===== src/rtl/keypad_loader_pkg.sv =====
// Shared types and helpers for the keypad digit loader: FSM encoding,
// entry-size default and the one-hot key decoder.
package keypad_loader_pkg;

    localparam int unsigned KEY_W              = 10;
    localparam int unsigned BCD_W              = 4;
    localparam int unsigned DIGITS_W           = 2;
    localparam int unsigned MAX_DIGITS_DEFAULT = 3;

    typedef enum logic [1:0] {
        IDLE     = 2'd0,
        DEBOUNCE = 2'd1,
        STROBE   = 2'd2,
        RELEASE  = 2'd3
    } state_t;

    typedef struct packed {
        logic             valid;
        logic [BCD_W-1:0] digit;
    } bcd_t;

    // valid only when exactly one key bit is set; digit is that bit's index
    function automatic bcd_t onehot_to_bcd(input logic [KEY_W-1:0] key);
        bcd_t        r;
        int unsigned ones;
        r    = '0;
        ones = 0;
        for (int unsigned i = 0; i < KEY_W; i++) begin
            if (key[i]) begin
                ones    = ones + 1;
                r.digit = BCD_W'(i);
            end
        end
        r.valid = (ones == 1);
        return r;
    endfunction

endpackage


===== src/rtl/keypad_loader_stable_counter.sv =====
// Saturating stability counter; reach_c flags the sample that brings the
// count up to LIMIT so the caller can transition on that same edge.
module keypad_loader_stable_counter #(
    parameter int unsigned LIMIT = 4
) (
    input  logic clk,
    input  logic clear,
    input  logic restart,
    input  logic inc,
    output logic reach_c
);

    localparam int unsigned CNT_W = 8;

    logic [CNT_W-1:0] count;

    always_ff @(posedge clk or posedge clear) begin
        if (clear) begin
            count <= '0;
        end else if (restart) begin
            count <= '0;
        end else if (inc && (count != '1)) begin
            count <= count + CNT_W'(1);
        end
    end

    assign reach_c = inc && !restart &&
                     ((9'(count) + 9'd1) >= 9'(LIMIT));

endmodule


===== src/rtl/keypad_loader.sv =====
// Debounces a 10-key keypad and shifts each accepted digit into a timer
// with a single active-low load strobe, tracking digits per entry.
module keypad_loader
    import keypad_loader_pkg::*;
#(
    parameter int unsigned DEBOUNCE_CYCLES = 4,
    parameter int unsigned MAX_DIGITS      = MAX_DIGITS_DEFAULT
) (
    input  logic                clk,
    input  logic                clear,
    input  logic [KEY_W-1:0]    keypad,
    input  logic                inhibit,
    input  logic                restart,
    output logic [BCD_W-1:0]    data,
    output logic                load,
    output logic [DIGITS_W-1:0] digits,
    output logic                full
);

    state_t              state;
    logic [KEY_W-1:0]    sync1;
    logic [KEY_W-1:0]    sync2;
    logic [KEY_W-1:0]    latched;
    logic [BCD_W-1:0]    latched_digit;
    bcd_t                dec_c;
    logic                cnt_restart_c;
    logic                cnt_inc_c;
    logic                cnt_reach_c;
    logic                go_strobe_c;
    logic [DIGITS_W-1:0] digits_nxt_c;

    // two-flop synchronizer; nothing downstream looks at raw keypad
    always_ff @(posedge clk or posedge clear) begin
        if (clear) begin
            sync1 <= '0;
            sync2 <= '0;
        end else begin
            sync1 <= keypad;
            sync2 <= sync1;
        end
    end

    // one counter serves both stable-press and stable-release timing
    keypad_loader_stable_counter #(
        .LIMIT   (DEBOUNCE_CYCLES)
    ) u_stable (
        .clk     (clk),
        .clear   (clear),
        .restart (cnt_restart_c),
        .inc     (cnt_inc_c),
        .reach_c (cnt_reach_c)
    );

    always_comb begin
        dec_c         = onehot_to_bcd(sync2);
        cnt_restart_c = 1'b1;
        cnt_inc_c     = 1'b0;
        case (state)
            DEBOUNCE: begin
                if (!inhibit && (sync2 == latched)) begin
                    cnt_restart_c = 1'b0;
                    cnt_inc_c     = 1'b1;
                end
            end
            RELEASE: begin
                if (sync2 == '0) begin
                    cnt_restart_c = 1'b0;
                    cnt_inc_c     = 1'b1;
                end
            end
            default: ;
        endcase
        go_strobe_c  = (state == DEBOUNCE) && cnt_inc_c && cnt_reach_c;
        digits_nxt_c = digits;
        if (restart) begin
            digits_nxt_c = '0;
        end else if (go_strobe_c) begin
            digits_nxt_c = digits + DIGITS_W'(1);
        end
    end

    always_ff @(posedge clk or posedge clear) begin
        if (clear) begin
            state         <= IDLE;
            load          <= 1'b1;
            data          <= '0;
            digits        <= '0;
            full          <= 1'b0;
            latched       <= '0;
            latched_digit <= '0;
        end else begin
            load   <= 1'b1;
            digits <= digits_nxt_c;
            full   <= (digits_nxt_c == DIGITS_W'(MAX_DIGITS));
            case (state)
                IDLE: begin
                    if (dec_c.valid && !inhibit && !full) begin
                        latched       <= sync2;
                        latched_digit <= dec_c.digit;
                        state         <= DEBOUNCE;
                    end
                end
                DEBOUNCE: begin
                    if (go_strobe_c) begin
                        load  <= 1'b0;
                        data  <= latched_digit;
                        state <= STROBE;
                    end else if (inhibit || (sync2 != latched)) begin
                        state <= RELEASE;
                    end
                end
                STROBE: begin
                    state <= RELEASE;
                end
                RELEASE: begin
                    if (cnt_reach_c) begin
                        state <= IDLE;
                    end
                end
                default: state <= IDLE;
            endcase
        end
    end

endmodule


===== config.mk =====
export PLATFORM = asap7
export DESIGN_NAME = keypad_loader
export DESIGN_NICKNAME = d
export VERILOG_FILES = /design/src/rtl/keypad_loader_pkg.sv /design/src/rtl/keypad_loader_stable_counter.sv /design/src/rtl/keypad_loader.sv
export SDC_FILE = /design/constraint.sdc
export NUM_CORES = 1
export LEC_CHECK = 0
export ABC_CLOCK_PERIOD_IN_PS = 475
export BUFFER_PORTS_ARGS = -buffer_cell BUFx4_ASAP7_75t_R
export CORE_UTILIZATION = 50
export CORNER = WC
export CTS_CLUSTER_SIZE = 10
export DETAILED_ROUTE_END_ITERATION = 10
export PLACE_DENSITY = 0.73
export SLEW_MARGIN = 5
export SYNTH_ARGS = -nofsm -noshare
export SYNTH_HDL_FRONTEND = slang
export SYNTH_SLANG_ARGS = --single-unit

===== constraint.sdc =====
# times in ps, capacitances in fF
create_clock -name clk -period 475 [get_ports clk]
set_clock_uncertainty 15 [all_clocks]
set_input_delay 71.25 -clock clk [delete_from_list [all_inputs] [get_ports clk]]
set_output_delay 71.25 -clock clk [all_outputs]
set_load 0.5 [all_outputs]

---- After elaboration in Yosys (flattened, before gate mapping) ----
Index checks and enable logic that the tools add are counted.
word-level totals
  register bits after elaboration ......... 52
  input bits .............................. 14
  output and inout port bits .............. 8
  word-level logic and storage cells ...... 88
cells by class
  add/subtract/negate cells ............... 12
  order comparisons ....................... 1
  eq/ne operators ......................... 11
  muxes and demuxes ....................... 36
  reductions and logical operators ........ 18
operators by type and width
  operator                 number
  $add A32 B1 Y32 const B  9
  $mux W32                 9
  $eq A32 B1 Y1 const B    1
  $mux W4                  8
  $mux W8                  2
  $mux W2                  6
  $eq A10 B10 Y1           1
  $logic_not A10 Y1        1
  $ne A10 B10 Y1           1
  $add A8 B1 Y9 const B    1
  $ge A9 B3 Y1 const B     1
  $add A8 B1 Y8 const B    1
  $logic_and A1 B1 Y1      8
  $mux W1                  8
  $ne A8 B8 Y1 const B     1
  $pmux W2 S4              1
  $eq A2 B2 Y1 const B     3
  $ne A2 B2 Y1 const B     2
  $pmux W1 S2              2
  $reduce_and A2 Y1        2
  $logic_not A1 Y1         3
  $ne A3 B2 Y1 const B     1
  $reduce_and A3 Y1        1
  $add A2 B1 Y2 const B    1
  4 further kinds          4

---- Depth between registers and ports, before layout ----
Gate-level depths: netlist of the first run.
  word-level depth ........................ 24
  mapped depth ............................ 9
  gate-level depth less buffers ........... 7

---- Hierarchy ----
From an unflattened synthesis of the first run, not the netlist that was laid out.
unflattened totals
  cell total of the unflattened synthesis .. 261
  area total of the unflattened synthesis .. 40.124 µm²
by module, submodules not included
  module                        times used  cells each  area each (µm²)  seq. area each (µm²)
  keypad_loader                 1           211         33.286           16.680
  keypad_loader_stable_counter  1           50          6.838            3.033

---- Worst setup path after synthesis of the first run ----
No wires, ideal clock.
  path type ............................... register -> register
  start ................................... register sync2[3]
  end ..................................... register latched_digit[1]
  library setup time ...................... 38.5 ps
  data arrival time ....................... 477.8 ps
  required time ........................... 421.5 ps
  setup slack ............................. -56.3 ps
  stages on the path, launching flop included .. 10
  buffers on the path ..................... 2
  clock period less this slack ............ 531.3 ps
  cell sequence ........................... DFFASRHQNx1 BUFx6f XNOR2x1 XNOR2x1 AO21x2 AND5x1 AOI211x1 BUFx6f OR3x1 OAI21x1
between the ends
  word-level cells in the longest chain between the ends .. 17
  elaborated cells between the ends (all ways) .. 24
  those cells by class .................... add/sub: 6; eq/ne: 1; mux: 14; reduce/logical: 3
ends and longest elaborated chain
  element                            RTL line                 RTL
  start, declared                    keypad_loader.sv:22      logic [KEY_W-1:0] sync2;
  start signal, assigned             keypad_loader.sv:39      sync2 <= sync1;
  $mux W32                           keypad_loader_pkg.sv:29  if (key[i]) begin
  $add A32 B1 Y32                    keypad_loader_pkg.sv:30  ones = ones + 1;
  $mux W32                           keypad_loader_pkg.sv:29
  $add A32 B1 Y32                    keypad_loader_pkg.sv:30
  $mux W32                           keypad_loader_pkg.sv:29
  $add A32 B1 Y32                    keypad_loader_pkg.sv:30
  $mux W32                           keypad_loader_pkg.sv:29
  $add A32 B1 Y32                    keypad_loader_pkg.sv:30
  $mux W32                           keypad_loader_pkg.sv:29
  $add A32 B1 Y32                    keypad_loader_pkg.sv:30
  $mux W32                           keypad_loader_pkg.sv:29
  $add A32 B1 Y32                    keypad_loader_pkg.sv:30
  $mux W32                           keypad_loader_pkg.sv:29
  $eq A32 B1 Y1                      keypad_loader_pkg.sv:34  r.valid = (ones == 1);
  $logic_and A1 B1 Y1 (2 in series)  keypad_loader.sv:97      if (dec_c.valid && !inhibit && !full) begin
  $reduce_and A2 Y1 (no line)        --
  end signal, assigned               keypad_loader.sv:99      latched_digit <= dec_c.digit;
  end, declared                      keypad_loader.sv:24      logic [BCD_W-1:0] latched_digit;
Several ways; a longest one is shown, not always the timed one.
A chain may end at the register's enable or synchronous reset.

---- Final worst setup path of the first run ----
  start ................................... register sync2[1]
  end ..................................... register latched[6]
between the ends
  word-level cells in the longest chain between the ends .. 21
ends and longest elaborated chain
  element                                RTL line                 RTL
  $mux W32 (*)                           keypad_loader_pkg.sv:29
  $add A32 B1 Y32                        keypad_loader_pkg.sv:30
  $mux W32 (*)                           keypad_loader_pkg.sv:29
  $add A32 B1 Y32                        keypad_loader_pkg.sv:30
  $mux W32 (*)                           keypad_loader_pkg.sv:29
  $add A32 B1 Y32                        keypad_loader_pkg.sv:30
  $mux W32 (*)                           keypad_loader_pkg.sv:29
  $add A32 B1 Y32                        keypad_loader_pkg.sv:30
  [... 4 more ...]                       --
  $mux W32 (*)                           keypad_loader_pkg.sv:29
  $add A32 B1 Y32                        keypad_loader_pkg.sv:30
  $mux W32 (*)                           keypad_loader_pkg.sv:29
  $add A32 B1 Y32                        keypad_loader_pkg.sv:30
  $mux W32 (*)                           keypad_loader_pkg.sv:29
  $eq A32 B1 Y1 (*)                      keypad_loader_pkg.sv:34
  $logic_and A1 B1 Y1 (*) (2 in series)  keypad_loader.sv:97
  $reduce_and A2 Y1 (no line) (*)        --
  end signal, assigned                   keypad_loader.sv:98      latched <= sync2;
  end, declared                          keypad_loader.sv:23      logic [KEY_W-1:0] latched;
Mark *: on every way between the ends. The rest lies on a longest branch, timed or not.

==> qor.yml, run 1 <==
run_status:
  outcome: "complete, but fails checks"
  violations: "negative setup slack"
routing:
  drcViolationCount: 0
  viasPerCell: 5.66
  final_antenna_net_count: 0
  vias: 2498
  drt_iter0_markers: 68
  avgRoutedWirePerCell_um: 1.44
  routed_wl_um: 637
  dr.pass1.iters: 4
global_routing:
  grt_use_m3: 0.156
  grt_pass1_wl_mm: 1.09
  grt_overflow: 0
  grt_util_m2: 0.145
  grt.busiest_layer: "M3"
  grt_max_degree: 29
  m4_usage: 0.0241
  grt_pass1_vias: 2489
  track_usage: 0.0702
place:
  dpl.hpwl_um: 488
  gp_congestion: 0.535
  portBuffers: 21
worst_setup_path:
  cp-start-kind: "flip-flop"
  cp.arrival_ps: 552
  critical_path_required_ps: 519
  crit_path_max_fanout: 10
  endpoint_kind: "flip-flop"
  ff2ff_path_depth: 8
  path_class: "reg -> reg"
die:
  rows: 32
  pin_count: 22
  dieWidth_um: 10.9
  die-area_um2: 118
  start_util: 0.518
  core_um2: 76.0
  die_y_um: 10.9
clock_network:
  clockBufferDepth: 2
  root_buffer: "BUFx2"
  cts-buffers-inserted: 5
  clkLatencyLatePin_ps: 88
  htree_levels: 2
  cts.sinks: 52
  cts.clk_slew.worst_paths_ps: 73
  cts_tree: "done"
synth:
  async_reset_ff_frac: 1.00
  synth_ff_type: "DFFASRHQNx1"
  synth-simple-area-share: 0.146
  yosysWarningCount: 1
  synthAdderAreaFrac: 0.00667
  synth.yosys.seq_area_share: 0.501
  synth-seq-cells: 52
  synth_area_um2: 39.4
  netlist_instances: 245
  synth-xor-area-share: 0.0989
  synth_compound_gate_area_share: 0.167
  synth.distinct_cells: 30
  synth_comb_area_leader: "compound AO/OA/AOI/OAI gates"
  avgSynthCellArea_um2: 0.161
timing:
  setup_violations: 28
  worst_slack_ps: -32.6
  slew_violations: 0
  worst_pin_slew_ps: 185
  period_minus_slack_ps: 508
  hold_viol: 0
  relSlewSlack: 0.423
  timing.final.crit_share: 1.07
  rsz0062_at_grt: "true"
  max_freq_ghz: 1.97
min_path:
  hold_path_class: "in -> async"
final_layout:
  drive_gt1_frac: 0.427
  antenna_cells: 0
  syn_to_final_growth_pct: 28.5
  fillers: 407
  final_cell_mix: "DFFASRHQNx1, TIEHIx1, BUFx2"
  fin_util: 0.665
  nets: 390
pwr:
  ir_drop_mv: 1.10
  leakagePower_nw: 544
  power_density_nw_per_um2: 3090
  p_total_mw: 0.157
job:
  cap_violations: 0
state kept, by name, indices dropped and copies added, names as in the netlist:
signal	flops
data	4
digits	2
full	1
latched	10
latched_digit	4
load	1
state	2
sync1	10
sync2	10
u_stable.count	8
timing repair:
action / CTS / global route
endpoints found under the hold margin: 13 / 2
setup buffers: 8 / 2
endpoints found under the setup margin: 27 / 27
hold buffers: 21 / 1
resized for setup: 8 / 6
pin swaps: 17 / 8
where the power goes:
group	total (mW)	leakage, nW	internal, mW	switching (mW)
Combinational	0.0321	406	0.0162	0.0155
Clock	0.0478	10.8	0.0161	0.0317
Sequential	0.0766	127	0.0751	0.00130
Total	0.157	544	0.107	0.0485
synth_stat cells, types with 4 or more instances:
cell type,n,share of area
OR3x1,9,0.020
NAND2x1,13,0.029
AND3x1,6,0.013
AO21x1,10,0.022
INVx1,32,0.036
AND4x1,5,0.013
OA21x2,20,0.052
AND5x1,4,0.012
NOR2x1,9,0.020
DFFASRHQNx1,52,0.50
AOI21x1,16,0.047
BUFx6f,10,0.037
XNOR2x2,19,0.077
OR2x2,6,0.013
OAI21x1,4,0.012
AND2x2,7,0.016
layer usage:
layer | vias to the layer above | wire length, um
M7 | - | 0
M6 | 0 | 0
M5 | 0 | 11
M4 | 15 | 50
M3 | 109 | 350
M2 | 1371 | 225
M1 | 1003 | -
cell type report:
| cell class | count | area, um2 | share of cell area |
|---|---|---|---|
| clock buffers | 6 | 0.539 | 0.0107 |
| clock inverters | 2 | 0.175 | 0.00346 |
| inverters | 32 | 1.41 | 0.0280 |
| multi-input cells | 147 | 16.8 | 0.332 |
| flip-flops and latches | 52 | 19.7 | 0.390 |
| well taps | 64 | 1.87 | 0.0369 |
| tie cells | 52 | 2.27 | 0.0450 |
| repair buffers | 86 | 7.81 | 0.155 |
path summary, 6_finish.rpt:
path	endpoint	slack (ps)	startpoint
worst max register to register	latched[6]$_DFFE_PP0P_	-33	sync2[1]$_DFF_PP0_
worst max-delay path	latched[6]$_DFFE_PP0P_	-33	sync2[1]$_DFF_PP0_
worst min register to register	sync2[1]$_DFF_PP0_	42	sync1[1]$_DFF_PP0_
max in group asynchronous	state[1]$_DFFE_PP0P_	298	clear
min in group clk	sync1[4]$_DFF_PP0_	18	keypad[4]
worst min-delay path	sync1[8]$_DFF_PP0_	11	clear
worst max-delay path, stage by stage (launching register included):
cell	delay (ps)
DFFASRHQNx1	111
XNOR2x1	44
XNOR2x1	51
AO21x2	45
AND5x1	58
AOI211x1	33
BUFx3	58
OA21x2	42
AOI21x1	19
logic make-up after synthesis:
group	after synthesis
buf+inv	45
flops	52
simple gates	62
xor+xnor	24
compound gates	59
fa+ha+maj	2
other cells	1
through the flow:
step                      hold WS, ps  setup TNS (ps)  setup slack (ps)  std cells  area, um2
after floorplan                  37.4            -626             -52.3        296       41.6
after global placement           52.4            -223             -19.9        401       46.9
after detailed placement         52.9            -339             -28.0        401       46.9
after CTS                       0.992            -467             -34.8        438       50.2
after global routing             9.30           -1012             -52.2        441       50.6
final                            10.9            -549             -32.6        441       50.6
(Power assumes the default switching activity.)
==> run 2, diff against run 1 <==
- CORE_ASPECT_RATIO: unset -> 1.2
- CORE_MARGIN: unset -> 1
- SETUP_SLACK_MARGIN: unset -> 20.0
==> qor.yml, run 2 (synthesis gave the netlist of run 1 again) <==
run_status:
  outcome: "complete, but fails checks"
  violations: "negative setup slack"
timing:
  worst_pin_slew_ps: 167  # -17.5 ps
  timing.final.crit_share: 1.06  # -0.0117
  setup_violations: 19  # -32%
  hold_slack_ps: 8.28  # -2.64 ps
  rsz0062_at_grt: "true"
  hold_viol: 0  # unchanged
  period_minus_slack_ps: 502  # -5.57 ps
  worst_slack_ps: -27.0  # +5.57 ps
  relSlewSlack: 0.478  # +0.0546
  slew_violations: 0  # unchanged
  max_freq_ghz: 1.99  # +1.1%
global_routing:
  track_usage: 0.0711  # +0.000971
  grt_pass1_vias: 2470  # -0.76%
  grt_overflow: 0  # unchanged
  grt_pass1_wl_mm: 1.08  # -1.2%
  grt_max_degree: 26  # -10%
die:
  start_util: 0.518  # about the same
  core_um2: 76.0  # about the same
  die_y_um: 11.7  # +7.8%
  die-area_um2: 118  # +0.13%
  pin_count: 22  # unchanged
  dieWidth_um: 10.1  # -7.1%
  rows: 35  # +9.4%
routing:
  viasPerCell: 5.60  # -1.2%
  final_antenna_net_count: 0  # unchanged
  drcViolationCount: 0  # unchanged
  drt_iter0_markers: 68  # unchanged
  routed_wl_um: 635  # -0.31%
  avgRoutedWirePerCell_um: 1.44  # about the same
  vias: 2462  # -1.4%
  dr.pass1.iters: 3  # -1
clock_network:
  htree_levels: 2  # unchanged
  cts-buffers-inserted: 5  # unchanged
  cts.sinks: 52  # unchanged
  clkLatencyLatePin_ps: 87  # about the same
  cts_tree: "done"
  cts.clk_slew.worst_paths_ps: 70  # -3 ps
  root_buffer: "BUFx2"
  clockBufferDepth: 2  # unchanged
final_layout:
  syn_to_final_growth_pct: 26.0
  postLayoutCellArea_um2: 49.6  # -1.9%
  antenna_cells: 0  # unchanged
  final_cell_mix: "DFFASRHQNx1, TIEHIx1, BUFx2"
  reg_top3: "latched x10, sync1 x10, sync2 x10"
  drive_gt1_frac: 0.414  # -0.0135
  nets: 383  # -1.8%
worst_setup_path:
  cp.arrival_ps: 546  # -6 ps
  ff2ff_path_depth: 8  # unchanged
  crit_path_max_fanout: 5  # -5
  crit_start: "sync2[2]$_DFF_PP0_"
  r2r-start: "sync2[2]$_DFF_PP0_"
  critical_path_required_ps: 519  # about the same
  cp-start-kind: "flip-flop"
  path_class: "reg -> reg"
  endpoint_kind: "flip-flop"
place:
  gp_congestion: 0.559  # +4.5%
  dpl.hpwl_um: 497  # +1.8%
  portBuffers: 21  # unchanged
  placed_cell_area_um2: 47.2  # +0.47%
job:
  cap_violations: 0  # unchanged
pwr:
  p_total_mw: 0.150  # -4.0%
  leakagePower_nw: 514  # -5.4%
  power_density_nw_per_um2: 3030  # -2.1%
  ir_drop_mv: 1.47  # +34%
min_path:
  hold_path_class: "in -> async"
## run 2: cell types whose count changed in the layout (fill, tap and decap cells not counted)
| cell | change |
|---|---|
| AND2x2 | +1 |
| NAND2x1 | +1 |
| NAND2x2 | -1 |
| INVx3 | +2 |
| BUFx2 | +2 |
| BUFx6f | -4 |
| AND2x4 | -1 |
| INVx5 | -1 |
| BUFx4f | -1 |
| BUFx8 | -1 |
| BUFx3 | -4 |
## run 2: layer usage
| metal | vias up | global-route usage | wire length, um | part of all wire |
|---|---|---|---|---|
| M1 | 987 | - | - | - |
| M2 | 1394 | 0.136 | 219 | 0.34 |
| M3 | 72 | 0.169 | 368 | 0.58 |
| M4 | 9 | 0.0207 | 35 | 0.055 |
| M5 | 0 | 0.0164 | 11 | 0.017 |
| M6 | 0 | 0 | 0 | 0 |
| M7 | - | 0 | 0 | 0 |
## run 2: worst max-delay path, stage by stage (launching register included)
cell and delay (ps):
DFFASRHQNx1 117, XNOR2x1 45, XNOR2x1 50, OAI21x1 29, AND5x1 68, AOI211x1 35, BUFx3 52, OR3x1 49
OAI21x1 13
## run 2: final timing paths
| path | endpoint | slack, ps |
|---|---|---|
| max | latched_digit[1]$_DFFE_PP0P_ | -27 |
| min | sync2[5]$_DFF_PP0_ | 8 |
| max reg2reg | latched_digit[1]$_DFFE_PP0P_ | -27 |
| min reg2reg | sync2[0]$_DFF_PP0_ | 45 |
| max in group asynchronous | u_stable.count[6]$_DFFE_PP0P_ | 300 |
| min in group clk | sync1[9]$_DFF_PP0_ | 21 |
## run 2: layout make-up
type	instances	area (um2)
well taps	70	2.04
multi-input cells	147	16.7
flip-flops and latches	52	19.7
repair buffers	79	6.91
inverters	32	1.41
fillers	441	26.4
clock buffers	5	0.365
clock inverters	3	0.219
tie cells	52	2.27
## run 2: where the power goes
group	switching, mW	internal [mW]
Clock	0.0318	0.0109
Combinational	0.0154	0.0153
Sequential	0.00122	0.0751
## run 2: metrics by stage
stage          TNS [ps]  utilization  setup WS (ps)  std cells
2_1_floorplan      -626            -          -52.3        296
3_3_place_gp       -151        0.620          -19.8        407
3_5_place_dp       -230        0.620          -19.8        407
4_1_cts            -428        0.651          -29.1        439
5_1_grt            -747        0.652          -44.5        440
6_report           -408        0.652          -27.0        440
## run 2: repair_timing
item	CTS	global route
resized for setup	2	0
setup endpoints to repair	30	30
pin swaps	7	5
setup buffers	1	1
endpoints found under the hold margin	13	0
hold buffers	23	0
==> run 3, diff against run 2 <==
- SKIP_LAST_GASP: unset -> 1
==> qor.yml, run 3 (synthesis gave the netlist of run 1 again) <==
die:
  die-area_um2: 118  # unchanged
  start_util: 0.518  # unchanged
  pin_count: 22  # unchanged
  dieWidth_um: 10.1  # unchanged
  core_um2: 76.0  # unchanged
  rows: 35  # unchanged
  die_y_um: 11.7  # unchanged
timing:
  hold_slack_ps: 8.16  # -0.125 ps
  relSlewSlack: 0.479  # +0.000887
  worst_slack_ps: -27.1  # -0.0422 ps
  max_freq_ghz: 1.99  # about the same
  setup_violations: 19  # unchanged
  worst_pin_slew_ps: 167  # -0.284 ps
  timing.final.crit_share: 1.06  # about the same
  rsz0062_at_grt: "true"
  period_minus_slack_ps: 502  # +0.0422 ps
  slew_violations: 0  # unchanged
  hold_viol: 0  # unchanged
  setup-tns-final_ps: -403  # +5.68 ps
routing:
  avgRoutedWirePerCell_um: 1.44  # unchanged
  routedLengthm2_um: 219  # unchanged
  final_antenna_net_count: 0  # unchanged
  dr.pass1.iters: 3  # unchanged
  drt_iter0_markers: 68  # unchanged
  vias: 2466  # +0.16%
  wl_m3_um: 367  # -0.27%
  viasPerCell: 5.60  # +0.16%
  wl_m4_um: 37  # +5.7%
  drcViolationCount: 0  # unchanged
  routed_wl_um: 635  # unchanged
pwr:
  power_density_nw_per_um2: 3030  # about the same
  leakagePower_nw: 514  # unchanged
  ir_drop_mv: 1.48  # +0.33%
  p_total_mw: 0.150  # about the same
clock_network:
  cts.clk_slew.worst_paths_ps: 70  # about the same
  clockBufferDepth: 2  # unchanged
  root_buffer: "BUFx2"
  cts.sinks: 52  # unchanged
  clkLatencyLatePin_ps: 87  # about the same
  cts_tree: "done"
  cts-buffers-inserted: 5  # unchanged
  htree_levels: 2  # unchanged
place:
  portBuffers: 21  # unchanged
  placed_cell_area_um2: 47.2  # unchanged
  dpl.hpwl_um: 497  # unchanged
  dp.cells: 407  # unchanged
  gp_congestion: 0.559  # unchanged
  post-place-ws_ps: -19.8  # unchanged
worst_setup_path:
  cp-start-kind: "flip-flop"
  crit_path_max_fanout: 5  # unchanged
  rr_endpoint: "latched_digit[1]$_DFFE_PP0P_"
  cp.arrival_ps: 546  # about the same
  r2r-start: "sync2[2]$_DFF_PP0_"
  path_class: "reg -> reg"
  endpoint_kind: "flip-flop"
  path_buf_inv: 1  # unchanged
  path_delay_family: "simple AND/OR/NAND/NOR gates"
  path_cells: "XNOR2x1 -> XNOR2x1 -> OAI21x1 -> AND5x1 -> AOI211x1 -> BUFx3 -> OR3x1 -> OAI21x1"
  critical_path_required_ps: 519  # about the same
  cpMaxStageDelayCell: "DFFASRHQNx1"
  ff2ff_path_depth: 8  # unchanged
  max_stage_delay_ps: 117  # about the same
  reg2reg_setup_slack_ps: -27  # about the same
job:
  cap_violations: 0  # unchanged
final_layout:
  syn_to_final_growth_pct: 26.0  # unchanged
  final_cell_mix: "DFFASRHQNx1, TIEHIx1, BUFx2"
  drive_gt1_frac: 0.414  # unchanged
  finalNonFillerCells: 440  # unchanged
  postLayoutCellArea_um2: 49.6  # unchanged
  nets: 383  # unchanged
  reg_top3: "latched x10, sync1 x10, sync2 x10"
  antenna_cells: 0  # unchanged
  fin_util: 0.652  # unchanged
global_routing:
  track_usage: 0.0711  # unchanged
  grt_overflow: 0  # unchanged
  grt_pass1_vias: 2471  # +0.040%
  grt_pass1_wl_mm: 1.08  # unchanged
  grt_max_degree: 26  # unchanged
min_path:
  hold_path_class: "in -> async"
run_status:
  outcome: "complete, but fails checks"
  violations: "negative setup slack"
[run 3: where the power goes]
part / internal [mW] / total, mW / switching [mW]
sequential: 0.0751 / 0.0765 / 0.00121
combinational: 0.0153 / 0.0310 / 0.0154
clock: 0.0109 / 0.0428 / 0.0319
total: 0.101 / 0.150 / 0.0485
[run 3: layer usage]
metal  GRT usage  vias to the layer above  share of wire
M1             -                      987              -
M5        0.0164                        0          0.017
M3         0.169                       72           0.58
M2         0.136                     1397           0.34
M7             0                        -              0
M6             0                        0              0
M4        0.0207                       10          0.058
[run 3: repair_timing]
| item | 4_1_cts | 5_1_grt |
|---|---|---|
| resized for setup | 2 | 0 |
| pin swaps | 4 | 4 |
| hold buffers | 23 | 0 |
| endpoints found under the hold margin | 13 | 0 |
| endpoints found under the setup margin | 30 | 30 |
| setup buffers | 1 | 1 |
[run 3: worst register-to-register path, stage delays in order (launching register included)]
cell         delay, ps
DFFASRHQNx1        117
XNOR2x1             45
XNOR2x1             50
OAI21x1             30
AND5x1              69
AOI211x1            35
BUFx3               53
OR3x1               49
OAI21x1             13
[run 3: worst max path at each step]
| stage | cells after the start | end | start | slack, ps |
|---|---|---|---|---|
| final | 8 | latched_digit[1]$_DFFE_PP0P_ | sync2[2]$_DFF_PP0_ | -27 |
| after global routing | 8 | latched_digit[1]$_DFFE_PP0P_ | sync2[3]$_DFF_PP0_ | -45 |
| after CTS | 8 | latched_digit[1]$_DFFE_PP0P_ | sync2[2]$_DFF_PP0_ | -29 |
| after detailed placement | 8 | full$_DFF_PP0_ | sync2[1]$_DFF_PP0_ | -20 |
| after global placement | 8 | full$_DFF_PP0_ | sync2[1]$_DFF_PP0_ | -20 |
| after floorplan | 9 | latched[7]$_DFFE_PP0P_ | sync2[3]$_DFF_PP0_ | -52 |
[run 3: layout make-up]
cell class / instances / area (um2)
Timing Repair Buffer: 79 / 6.91
Multi-Input combinational cell: 147 / 16.7
Clock inverter: 3 / 0.219
Tie cell: 52 / 2.27
Tap cell: 70 / 2.04
Sequential cell: 52 / 19.7
Fill cell: 441 / 26.4
Clock buffer: 5 / 0.365
Inverter: 32 / 1.41
